--- src/rtl/pipe_ctrl_pkg.sv ---
// Shared types and parameter bounds for the pipeline stage controller.
// Holds the sequencer state enum and the legal ranges of the stage parameters.
package pipe_ctrl_pkg;

  typedef enum logic [1:0] {
    RUN   = 2'd0,
    DRAIN = 2'd1,
    HALT  = 2'd2
  } state_t;

  localparam int STAGES_MIN    = 2;
  localparam int STAGES_MAX    = 8;
  localparam int HAZ_STAGE_MIN = 1;

endpackage

--- src/rtl/sat_counter.sv ---
// Saturating event counter: counts inc cycles and sticks at all ones.
// Latency: count reflects an inc on the following cycle. clear has priority over inc.
module sat_counter #(
  parameter int W = 16
) (
  input  logic         clk,
  input  logic         rst,
  input  logic         inc,
  input  logic         clear,
  output logic [W-1:0] count
);

  // Count up until every bit is set, then hold
  always_ff @(posedge clk or posedge rst) begin
    if (rst) begin
      count <= '0;
    end else if (clear) begin
      count <= '0;
    end else if (inc && (count != {W{1'b1}})) begin
      count <= count + 1'b1;
    end
  end

endmodule

--- src/rtl/pipe_stage_ctrl.sv ---
// Valid/stall/flush sequencer driving the load enables of a register pipeline.
// Latency: a word accepted at edge t reaches the last stage after edge t+STAGES-1.
// Backpressure: out_ready ripples combinationally back through the move chain to in_ready.
module pipe_stage_ctrl
  import pipe_ctrl_pkg::*;
#(
  parameter int STAGES    = 4,
  parameter int HAZ_STAGE = 1,
  parameter int CNT_W     = 16
) (
  input  logic              clk,
  input  logic              rst,
  input  logic              in_valid,
  output logic              in_ready,
  output logic              out_valid,
  input  logic              out_ready,
  input  logic              hazard,
  input  logic              flush,
  input  logic              drain_req,
  input  logic              resume,
  output logic [STAGES-1:0] stage_en,
  output logic [STAGES-1:0] stage_valid,
  output logic              drain_done,
  output logic              halted,
  output logic [CNT_W-1:0]  stall_cnt,
  output logic [CNT_W-1:0]  flush_cnt
);

  state_t            state;
  logic [STAGES-1:0] v;
  logic [STAGES-1:0] mv;
  logic [STAGES-1:0] v_src;
  logic [STAGES-1:0] v_nxt;
  logic              hz_raw;
  logic              hz;
  logic              accept;
  logic              stall;

  // A hazard only matters when the stage feeding the bubble slot holds a word;
  // a flush wipes everything anyway, so it masks the hazard.
  assign hz_raw = hazard & v[HAZ_STAGE-1];
  assign hz     = hz_raw & ~flush;

  // A stage may move when it is empty or the stage after it moves
  always_comb begin
    mv = '0;
    mv[STAGES-1] = ~v[STAGES-1] | out_ready;
    for (int i = STAGES - 2; i >= 0; i--) begin
      mv[i] = ~v[i] | mv[i+1];
    end
  end

  assign in_ready = (state == RUN) & ~flush & ~hz & mv[0];
  assign accept   = in_valid & in_ready;

  // Each stage loads from the one before it; stage 0 loads the accepted input
  assign v_src = {v[STAGES-2:0], accept};

  // Enables and next valid bits, with flush over hazard over normal movement
  always_comb begin
    stage_en = '0;
    v_nxt    = v;
    for (int i = 0; i < STAGES; i++) begin
      if (flush) begin
        stage_en[i] = 1'b1;
        v_nxt[i]    = 1'b0;
      end else if (hz && (i < HAZ_STAGE)) begin
        stage_en[i] = 1'b0;
      end else begin
        stage_en[i] = mv[i];
        if (mv[i]) begin
          v_nxt[i] = (hz && (i == HAZ_STAGE)) ? 1'b0 : v_src[i];
        end
      end
    end
  end

  // Per-stage valid bits
  always_ff @(posedge clk or posedge rst) begin
    if (rst) begin
      v <= '0;
    end else begin
      v <= v_nxt;
    end
  end

  // RUN/DRAIN/HALT sequencing; drain_done is a registered pulse on entry to HALT
  always_ff @(posedge clk or posedge rst) begin
    if (rst) begin
      state      <= RUN;
      drain_done <= 1'b0;
    end else begin
      drain_done <= 1'b0;
      case (state)
        RUN: begin
          if (drain_req) state <= DRAIN;
        end
        DRAIN: begin
          if (v == '0) begin
            state      <= HALT;
            drain_done <= 1'b1;
          end
        end
        HALT: begin
          if (resume) state <= RUN;
        end
        default: state <= RUN;
      endcase
    end
  end

  assign stage_valid = v;
  assign out_valid   = v[STAGES-1];
  assign halted      = (state == HALT);

  // A flush cycle moves every stage, so it is never counted as a stall
  assign stall = ~flush & ((v[STAGES-1] & ~out_ready) | hz_raw);

  sat_counter #(.W(CNT_W)) u_stall_cnt (
    .clk   (clk),
    .rst   (rst),
    .inc   (stall),
    .clear (1'b0),
    .count (stall_cnt)
  );

  sat_counter #(.W(CNT_W)) u_flush_cnt (
    .clk   (clk),
    .rst   (rst),
    .inc   (flush),
    .clear (1'b0),
    .count (flush_cnt)
  );

endmodule
--- config.mk ---
export PLATFORM = asap7
export DESIGN_NAME = pipe_stage_ctrl
export DESIGN_NICKNAME = d
export VERILOG_FILES = /design/src/rtl/pipe_ctrl_pkg.sv /design/src/rtl/sat_counter.sv /design/src/rtl/pipe_stage_ctrl.sv
export SDC_FILE = /design/constraint.sdc
export NUM_CORES = 1
export LEC_CHECK = 0
export ABC_AREA = 0
export BUFFER_PORTS_ARGS = -buffer_cell BUFx2_ASAP7_75t_R
export CORE_AREA = 0.5 0.5 8 8.2
export CORNER = WC
export DETAILED_ROUTE_END_ITERATION = 7
export DIE_AREA = 0 0 8.5 8.7
export HOLD_SLACK_MARGIN = 2.0
export PLACE_DENSITY_LB_ADDON = 0.15
export SYNTH_ARGS = -nofsm -noshare
export SYNTH_HDL_FRONTEND = slang
export SYNTH_SLANG_ARGS = --single-unit
--- constraint.sdc ---
# times in ps, capacitances in fF
create_clock -name clk -period 580 [get_ports clk]
set_input_delay 116 -clock clk [delete_from_list [all_inputs] [get_ports clk]]
set_output_delay 116 -clock clk [all_outputs]
set_load 10 [all_outputs]
==> out/qor.yml, run 1 <==
sta:
  post-route-period-util_pct: 96.4
  worst_pin_slew_ps: 261
  rsz0062_at_grt: "no"
  fin_worst_skew_ps: 9.32
  max_freq_mhz: 1790
  drv_slew: 0
  setup_viol: 0
  setup_ws_ps: 21.1
  fin_tns_setup_ps: 0
  period_needed_ps: 559
  hold_ws_ps: 60.8
  slew_headroom_pct: 18.4
  hold_viol_final: 0
clocking:
  cts_num_sinks: 39
  clock_tree.root_cell: "BUFx2"
  clk_latency_ps: 81
  htreeDepth: 2
  clkTransAtPathRegs_ps: 56
  cts.path.max_buffers: 2
  cts_tree: "built"
  numCtsBuffers: 5
worst_setup_path:
  crit_arrival_ps: 443
  start_kind: "flip-flop"
  crit_path_end_kind: "output port"
  r2r-start: "u_stall_cnt.count[3]"
  crit_fanout: 4
  worstSetupStartpoint: "stage_valid[2]"
  required_ps: 464
  crit_type: "flip-flop to output port"
yosys:
  ys_async_sr_fraction_pct: 100
  ys_top_cells_by_area: "DFFASRHQNx1 (51%), XNOR2x2 (8.8%), INVx1 (7.5%)"
  netlist_instances: 197
  post-synth-top-area-cell: "DFFASRHQNx1"
  yosysUniqueCellTypes: 27
  synthTopCellsByCount: "INVx1 (50), DFFASRHQNx1 (39), XNOR2x2 (16)"
  synth-seq-area-share_pct: 50.6
  ys.warnings.count: 1
  synthSimpleGateAreaFrac_pct: 20.6
  synth_comb_area_leader: "simple AND/OR/NAND/NOR gates"
  synth.most_common_cell: "INVx1"
  synthAdderAreaFrac_pct: 0
  ys.flop_type: "DFFASRHQNx1"
  synthXorXnorAreaFrac_pct: 11.8
  synth_compound_area_share_pct: 7.84
  synth_seq_cells: 39
  synth_top_area_share_pct: 50.6
  synth.avg_cell_area_um2: 0.148
  synth_area_um2: 29.2
outcome:
  status: "complete, no violations"
hold_path:
  min-delay-path-class: "input port to flip-flop"
  hold_path.startpoint: "resume"
drt:
  wl_per_cell_um: 1.34
  drt-total-wl_um: 463
  drtIter0Drc: 26
  vias: 1964
  drcViolationCount: 0
  postRouteAntennaNets: 0
  via_per_inst: 5.68
  first_pass_iters: 3
finish:
  fillers: 350
  nets: 297
  drive_above_1_share_pct: 34.5
  fin_util_pct: 65.1
  area_delta_synth_final_pct: 25.7
  n_antenna_cell: 0
power_and_ir_drop:
  vdd_drop_max_v: 0.00131
  power_density_mw_per_mm2: 7170
  p_leak_uw: 0.332
global_route:
  grt_max_degree: 40
  grt_pass1_wl_um: 783
  grt_pass1_vias: 1892
  gr-total-overflow: 0
  grt_usage_pct: 8.41
die:
  die_w_um: 8.50
  ioPinCount: 52
  die_h_um: 8.70
  rows: 28
  design.core.area_um2: 56.3
  start_util_pct: 51.8
  dieArea_um2: 74.0
place:
  routabilityCongestion: 0.536
  dp_hpwl_um: 350
  port_buffers: 51
  place_ws_ps: 83.7
run:
  cap_viol_max_count: 0
[layer usage]
layer | GRT usage (%) | vias up | wire length, um
M3 | 16.8 | 94 | 242
M6 | 0 | 0 | 0
M2 | 18.6 | 1064 | 167
M5 | 3.30 | 0 | 23
M4 | 2.75 | 38 | 29
M7 | 0 | - | 0
M1 | - | 768 | -
[worst max-delay path, cell delays in order (launching register included)]
cell and delay (ps):
DFFASRHQNx1 123, OR3x1 68, OR2x2 44, AO21x1 41, AND4x1 33, BUFx2 54
[layout by cell type, fill, tap and decap left out, types with 5 or more instances in the layout]
cell and n:
NOR2x1 5, XNOR2x2 16, OR3x1 14, TIEHIx1 39, OA21x2 5, OR5x1 5
DFFASRHQNx1 39, OR4x1 11, BUFx2 56, OR2x2 6, OR4x2 6, INVx1 49
AOI21x1 7, XNOR2x1 5
[worst paths after layout]
kind	end	slack, ps	cells after the start
setup / recovery	in_ready	21	5
hold / removal	state[1]	61	3
setup reg to reg	u_stall_cnt.count[11]	76	5
hold reg to reg	u_stall_cnt.count[15]	87	1
max in group asynchronous	state[0]	423	2
min in group asynchronous	u_stall_cnt.count[6]	88	2
[kinds of logic after synthesis]
| kind of cell | Yosys count |
|---|---|
| flip-flops | 39 |
| other | 1 |
| AND/OR/NAND/NOR | 60 |
| XOR/XNOR | 21 |
| buffers and inverters | 55 |
| AO/OA/AOI/OAI | 21 |
[flip-flops by register name, summed over array words and instances, names as in the netlist]
signal             count
drain_done             1
stage_valid            4
state                  2
u_flush_cnt.count     16
u_stall_cnt.count     16
[metrics by stage]
stage,power (uW),cell area (um2),std cells
floorplan,203,30.9,235
global placement,226,35.9,338
detailed placement,227,35.9,338
CTS,264,36.7,346
global route,271,36.7,346
finish,263,36.7,346
[power breakdown]
part | internal, uW | switching (uW)
Combinational | 40.1 | 91.2
Sequential | 77.1 | 16.1
Clock | 17.7 | 20.6
[cell type report]
| type | instances | area (um2) | share of cell area (%) |
|---|---|---|---|
| Sequential cell | 39 | 14.8 | 40.3 |
| Multi-Input combinational cell | 102 | 11.7 | 32.0 |
| Timing Repair Buffer | 52 | 3.81 | 10.4 |
| Inverter | 50 | 2.20 | 6.00 |
| Tie cell | 39 | 1.71 | 4.65 |
| Tap cell | 56 | 1.63 | 4.45 |
| Clock buffer | 7 | 0.744 | 2.03 |
| Clock inverter | 1 | 0.0729 | 0.199 |
[timing repair]
action                                  4_1_cts  5_1_grt
endpoints found under the setup margin        0        1
gates resized for setup                       0        1
setup buffers                                 0        0
hold buffers                                  0        0
(Power assumes the default switching activity.)
==> run 2: changes to the inputs <==
CORE_AREA = 0.5 0.5 8.3 8.5   (was 0.5 0.5 8 8.2)
DIE_AREA = 0 0 8.8 9   (was 0 0 8.5 8.7)
TNS_END_PERCENT = 100   (was default)
==> run 2 against run 1 <==
Against the previous run:
- cell area up 0.12%
- combinational power about the same
- critical path depth unchanged
- first-iteration DRC count up 120%
- critical path type unchanged
- highest routed layer unchanged
==> out/qor.yml, run 2 (synthesis gave the netlist of run 1 again) <==
outcome:
  status: "complete, no violations"
die:
  dieArea_um2: 79.2  # +7.1%
  die_h_um: 9  # +3.4%
  rows: 29  # +3.6%
  ioPinCount: 52  # unchanged
  start_util_pct: 48.3  # -3.5 points
  die_w_um: 8.80  # +3.5%
  design.core.area_um2: 60.5  # +7.3%
worst_setup_path:
  crit_type: "flip-flop to output port"
  required_ps: 464  # about the same
  max_stage_delay_ps: 125  # +2 ps
  start_kind: "flip-flop"
  crit_fanout: 5  # +1
  path_buf_inv: 1  # unchanged
  crit_arrival_ps: 444  # about the same
  crit_family: "simple AND/OR/NAND/NOR gates"
  slowest_stage: "DFFASRHQNx1"
  path_cells: "OR3x1 -> OR2x2 -> AO21x1 -> AND4x1 -> BUFx2"
  crit_path_end_kind: "output port"
drt:
  drt-total-wl_um: 468  # +1.1%
  wl_m3_um: 225  # -7.0%
  m4WireLength_um: 32  # +10%
  wl_per_cell_um: 1.34  # +0.21%
  via_per_inst: 5.70  # +0.45%
  drcViolationCount: 0  # unchanged
  first_pass_iters: 2  # -1
  postRouteAntennaNets: 0  # unchanged
  drtIter0Drc: 58  # +120%
  vias: 1990  # +1.3%
  wl_m2_um: 186  # +11%
global_route:
  grt_usage_pct: 7.89  # -0.53 points
  grt_max_degree: 40  # unchanged
  gr-total-overflow: 0  # unchanged
  grt_pass1_wl_um: 799  # +2.0%
  grt_pass1_vias: 1915  # +1.2%
clocking:
  cts_tree: "built"
  cts.path.max_buffers: 2  # unchanged
  numCtsBuffers: 5  # unchanged
  clkTransAtPathRegs_ps: 54  # about the same
  cts_num_sinks: 39  # unchanged
  clk_latency_ps: 81  # about the same
  htreeDepth: 2  # unchanged
  clock_tree.root_cell: "BUFx2"
power_and_ir_drop:
  power_frac_seq_pct: 35.9  # +0.4 points
  power_uw: 260  # -1.2%
  power.internal_uw: 132  # -2.3%
  combinationalPowerShare_pct: 50.5  # +0.5 points
  power_density_mw_per_mm2: 7080  # -1.3%
  sw_frac_of_total_pct: 49.1  # +0.55 points
  p_leak_uw: 0.331  # -0.15%
  vdd_drop_max_v: 0.00155  # +18%
  p_sw_uw: 128  # -0.11%
  p_clk_share_pct: 13.6  # -0.9 points
finish:
  layout_common_cells: "BUFx2 (58), INVx1 (49), DFFASRHQNx1 (39), TIEHIx1 (39), XNOR2x2 (16)"
  area_delta_synth_final_pct: 25.8
  instances_no_fill: 349  # +0.87%
  design_area_um2: 36.7  # +0.12%
  fin_util_pct: 60.7  # -4.4 points
  drive_above_1_share_pct: 34.7  # +0.23 points
  layout_commonest_cell: "BUFx2"
  nets: 298  # +0.34%
  n_antenna_cell: 0  # unchanged
sta:
  max_freq_mhz: 1790  # -0.20%
  rsz0062_at_grt: "no"
  worst_pin_slew_ps: 256  # -5.63 ps
  hold_viol_final: 0  # unchanged
  drv_slew: 0  # unchanged
  fin_worst_skew_ps: 8.72  # -0.604 ps
  period_needed_ps: 560  # +1.11 ps
  setup_viol: 0  # unchanged
  post-route-period-util_pct: 96.6  # +0.19 points
  slew_headroom_pct: 20.1  # +1.8 points
  fin_tns_setup_ps: 0  # unchanged
place:
  dp_hpwl_um: 350  # about the same
  placed_cell_area_um2: 35.9  # +0.16%
  routabilityCongestion: 0.521  # -2.8%
  port_buffers: 51  # unchanged
  place_inst: 340  # +0.59%
run:
  cap_viol_max_count: 0  # unchanged
hold_path:
  min-delay-path-class: "input port to flip-flop"
run 2: cell count changes in the layout (fill, tap and decap cells not counted):
cell   delta
INVx3     -1
BUFx2     +2
INVx4     +1
BUFx8     -1
run 2: worst paths after layout:
check	startpoint	slack (ps)	depth (start not counted)	end
max	stage_valid[3]	20	5	in_ready
min	resume	61	3	state[1]
max reg2reg	u_stall_cnt.count[1]	78	5	u_stall_cnt.count[11]
min reg2reg	u_stall_cnt.count[15]	85	1	u_stall_cnt.count[15]
max in group asynchronous	rst	429	2	state[0]
min in group asynchronous	rst	90	2	u_flush_cnt.count[14]
run 2: through the flow:
| step | hold slack, ps | setup slack [ps] |
|---|---|---|
| floorplan | 82.1 | 103 |
| global placement | 86.1 | 84.9 |
| detailed placement | 87.4 | 84.1 |
| CTS | 57.5 | 10.2 |
| global route | 53.2 | 4.68 |
| finish | 61.0 | 20.0 |
run 2: power groups by stage:
stage | Sequential, uW | Clock (uW) | Combinational (uW)
3_3_place_gp | 94.8 | 0 | 131
2_1_floorplan | 93.4 | 0 | 110
5_1_grt | 94.9 | 37.7 | 136
4_1_cts | 93.3 | 36.2 | 132
6_report | 93.2 | 35.3 | 131
3_5_place_dp | 94.9 | 0 | 132
run 2: metal layers:
| layer | part of all wire, % | track usage (%) | vias up |
|---|---|---|---|
| M1 | - | - | 770 |
| M2 | 40 | 17.6 | 1079 |
| M3 | 48 | 15.0 | 102 |
| M4 | 6.8 | 2.72 | 39 |
| M5 | 4.9 | 3.71 | 0 |
| M6 | 0 | 0 | 0 |
| M7 | 0 | 0 | - |
run 2: layout make-up:
type                       instances  area, um2
sequential                        39       14.8
tie                               39       1.71
timing repair buffer              53       3.88
clock inverter                     1     0.0875
fill                             362       23.7
inverter                          50       2.20
clock buffer                       7      0.642
multi-input combinational        102       11.7
tap                               58       1.69
run 2: repair_timing:
item	CTS	global route
gates resized for setup	0	1
endpoints found under the setup margin	0	1
hold endpoints to repair	0	0
hold buffers	0	0
setup buffers	0	1
run 2: worst min-delay path, delay by kind of cell:
family	cells	cell delay [ps]
buffers and inverters	2	27
AO/OA/AOI/OAI	1	29
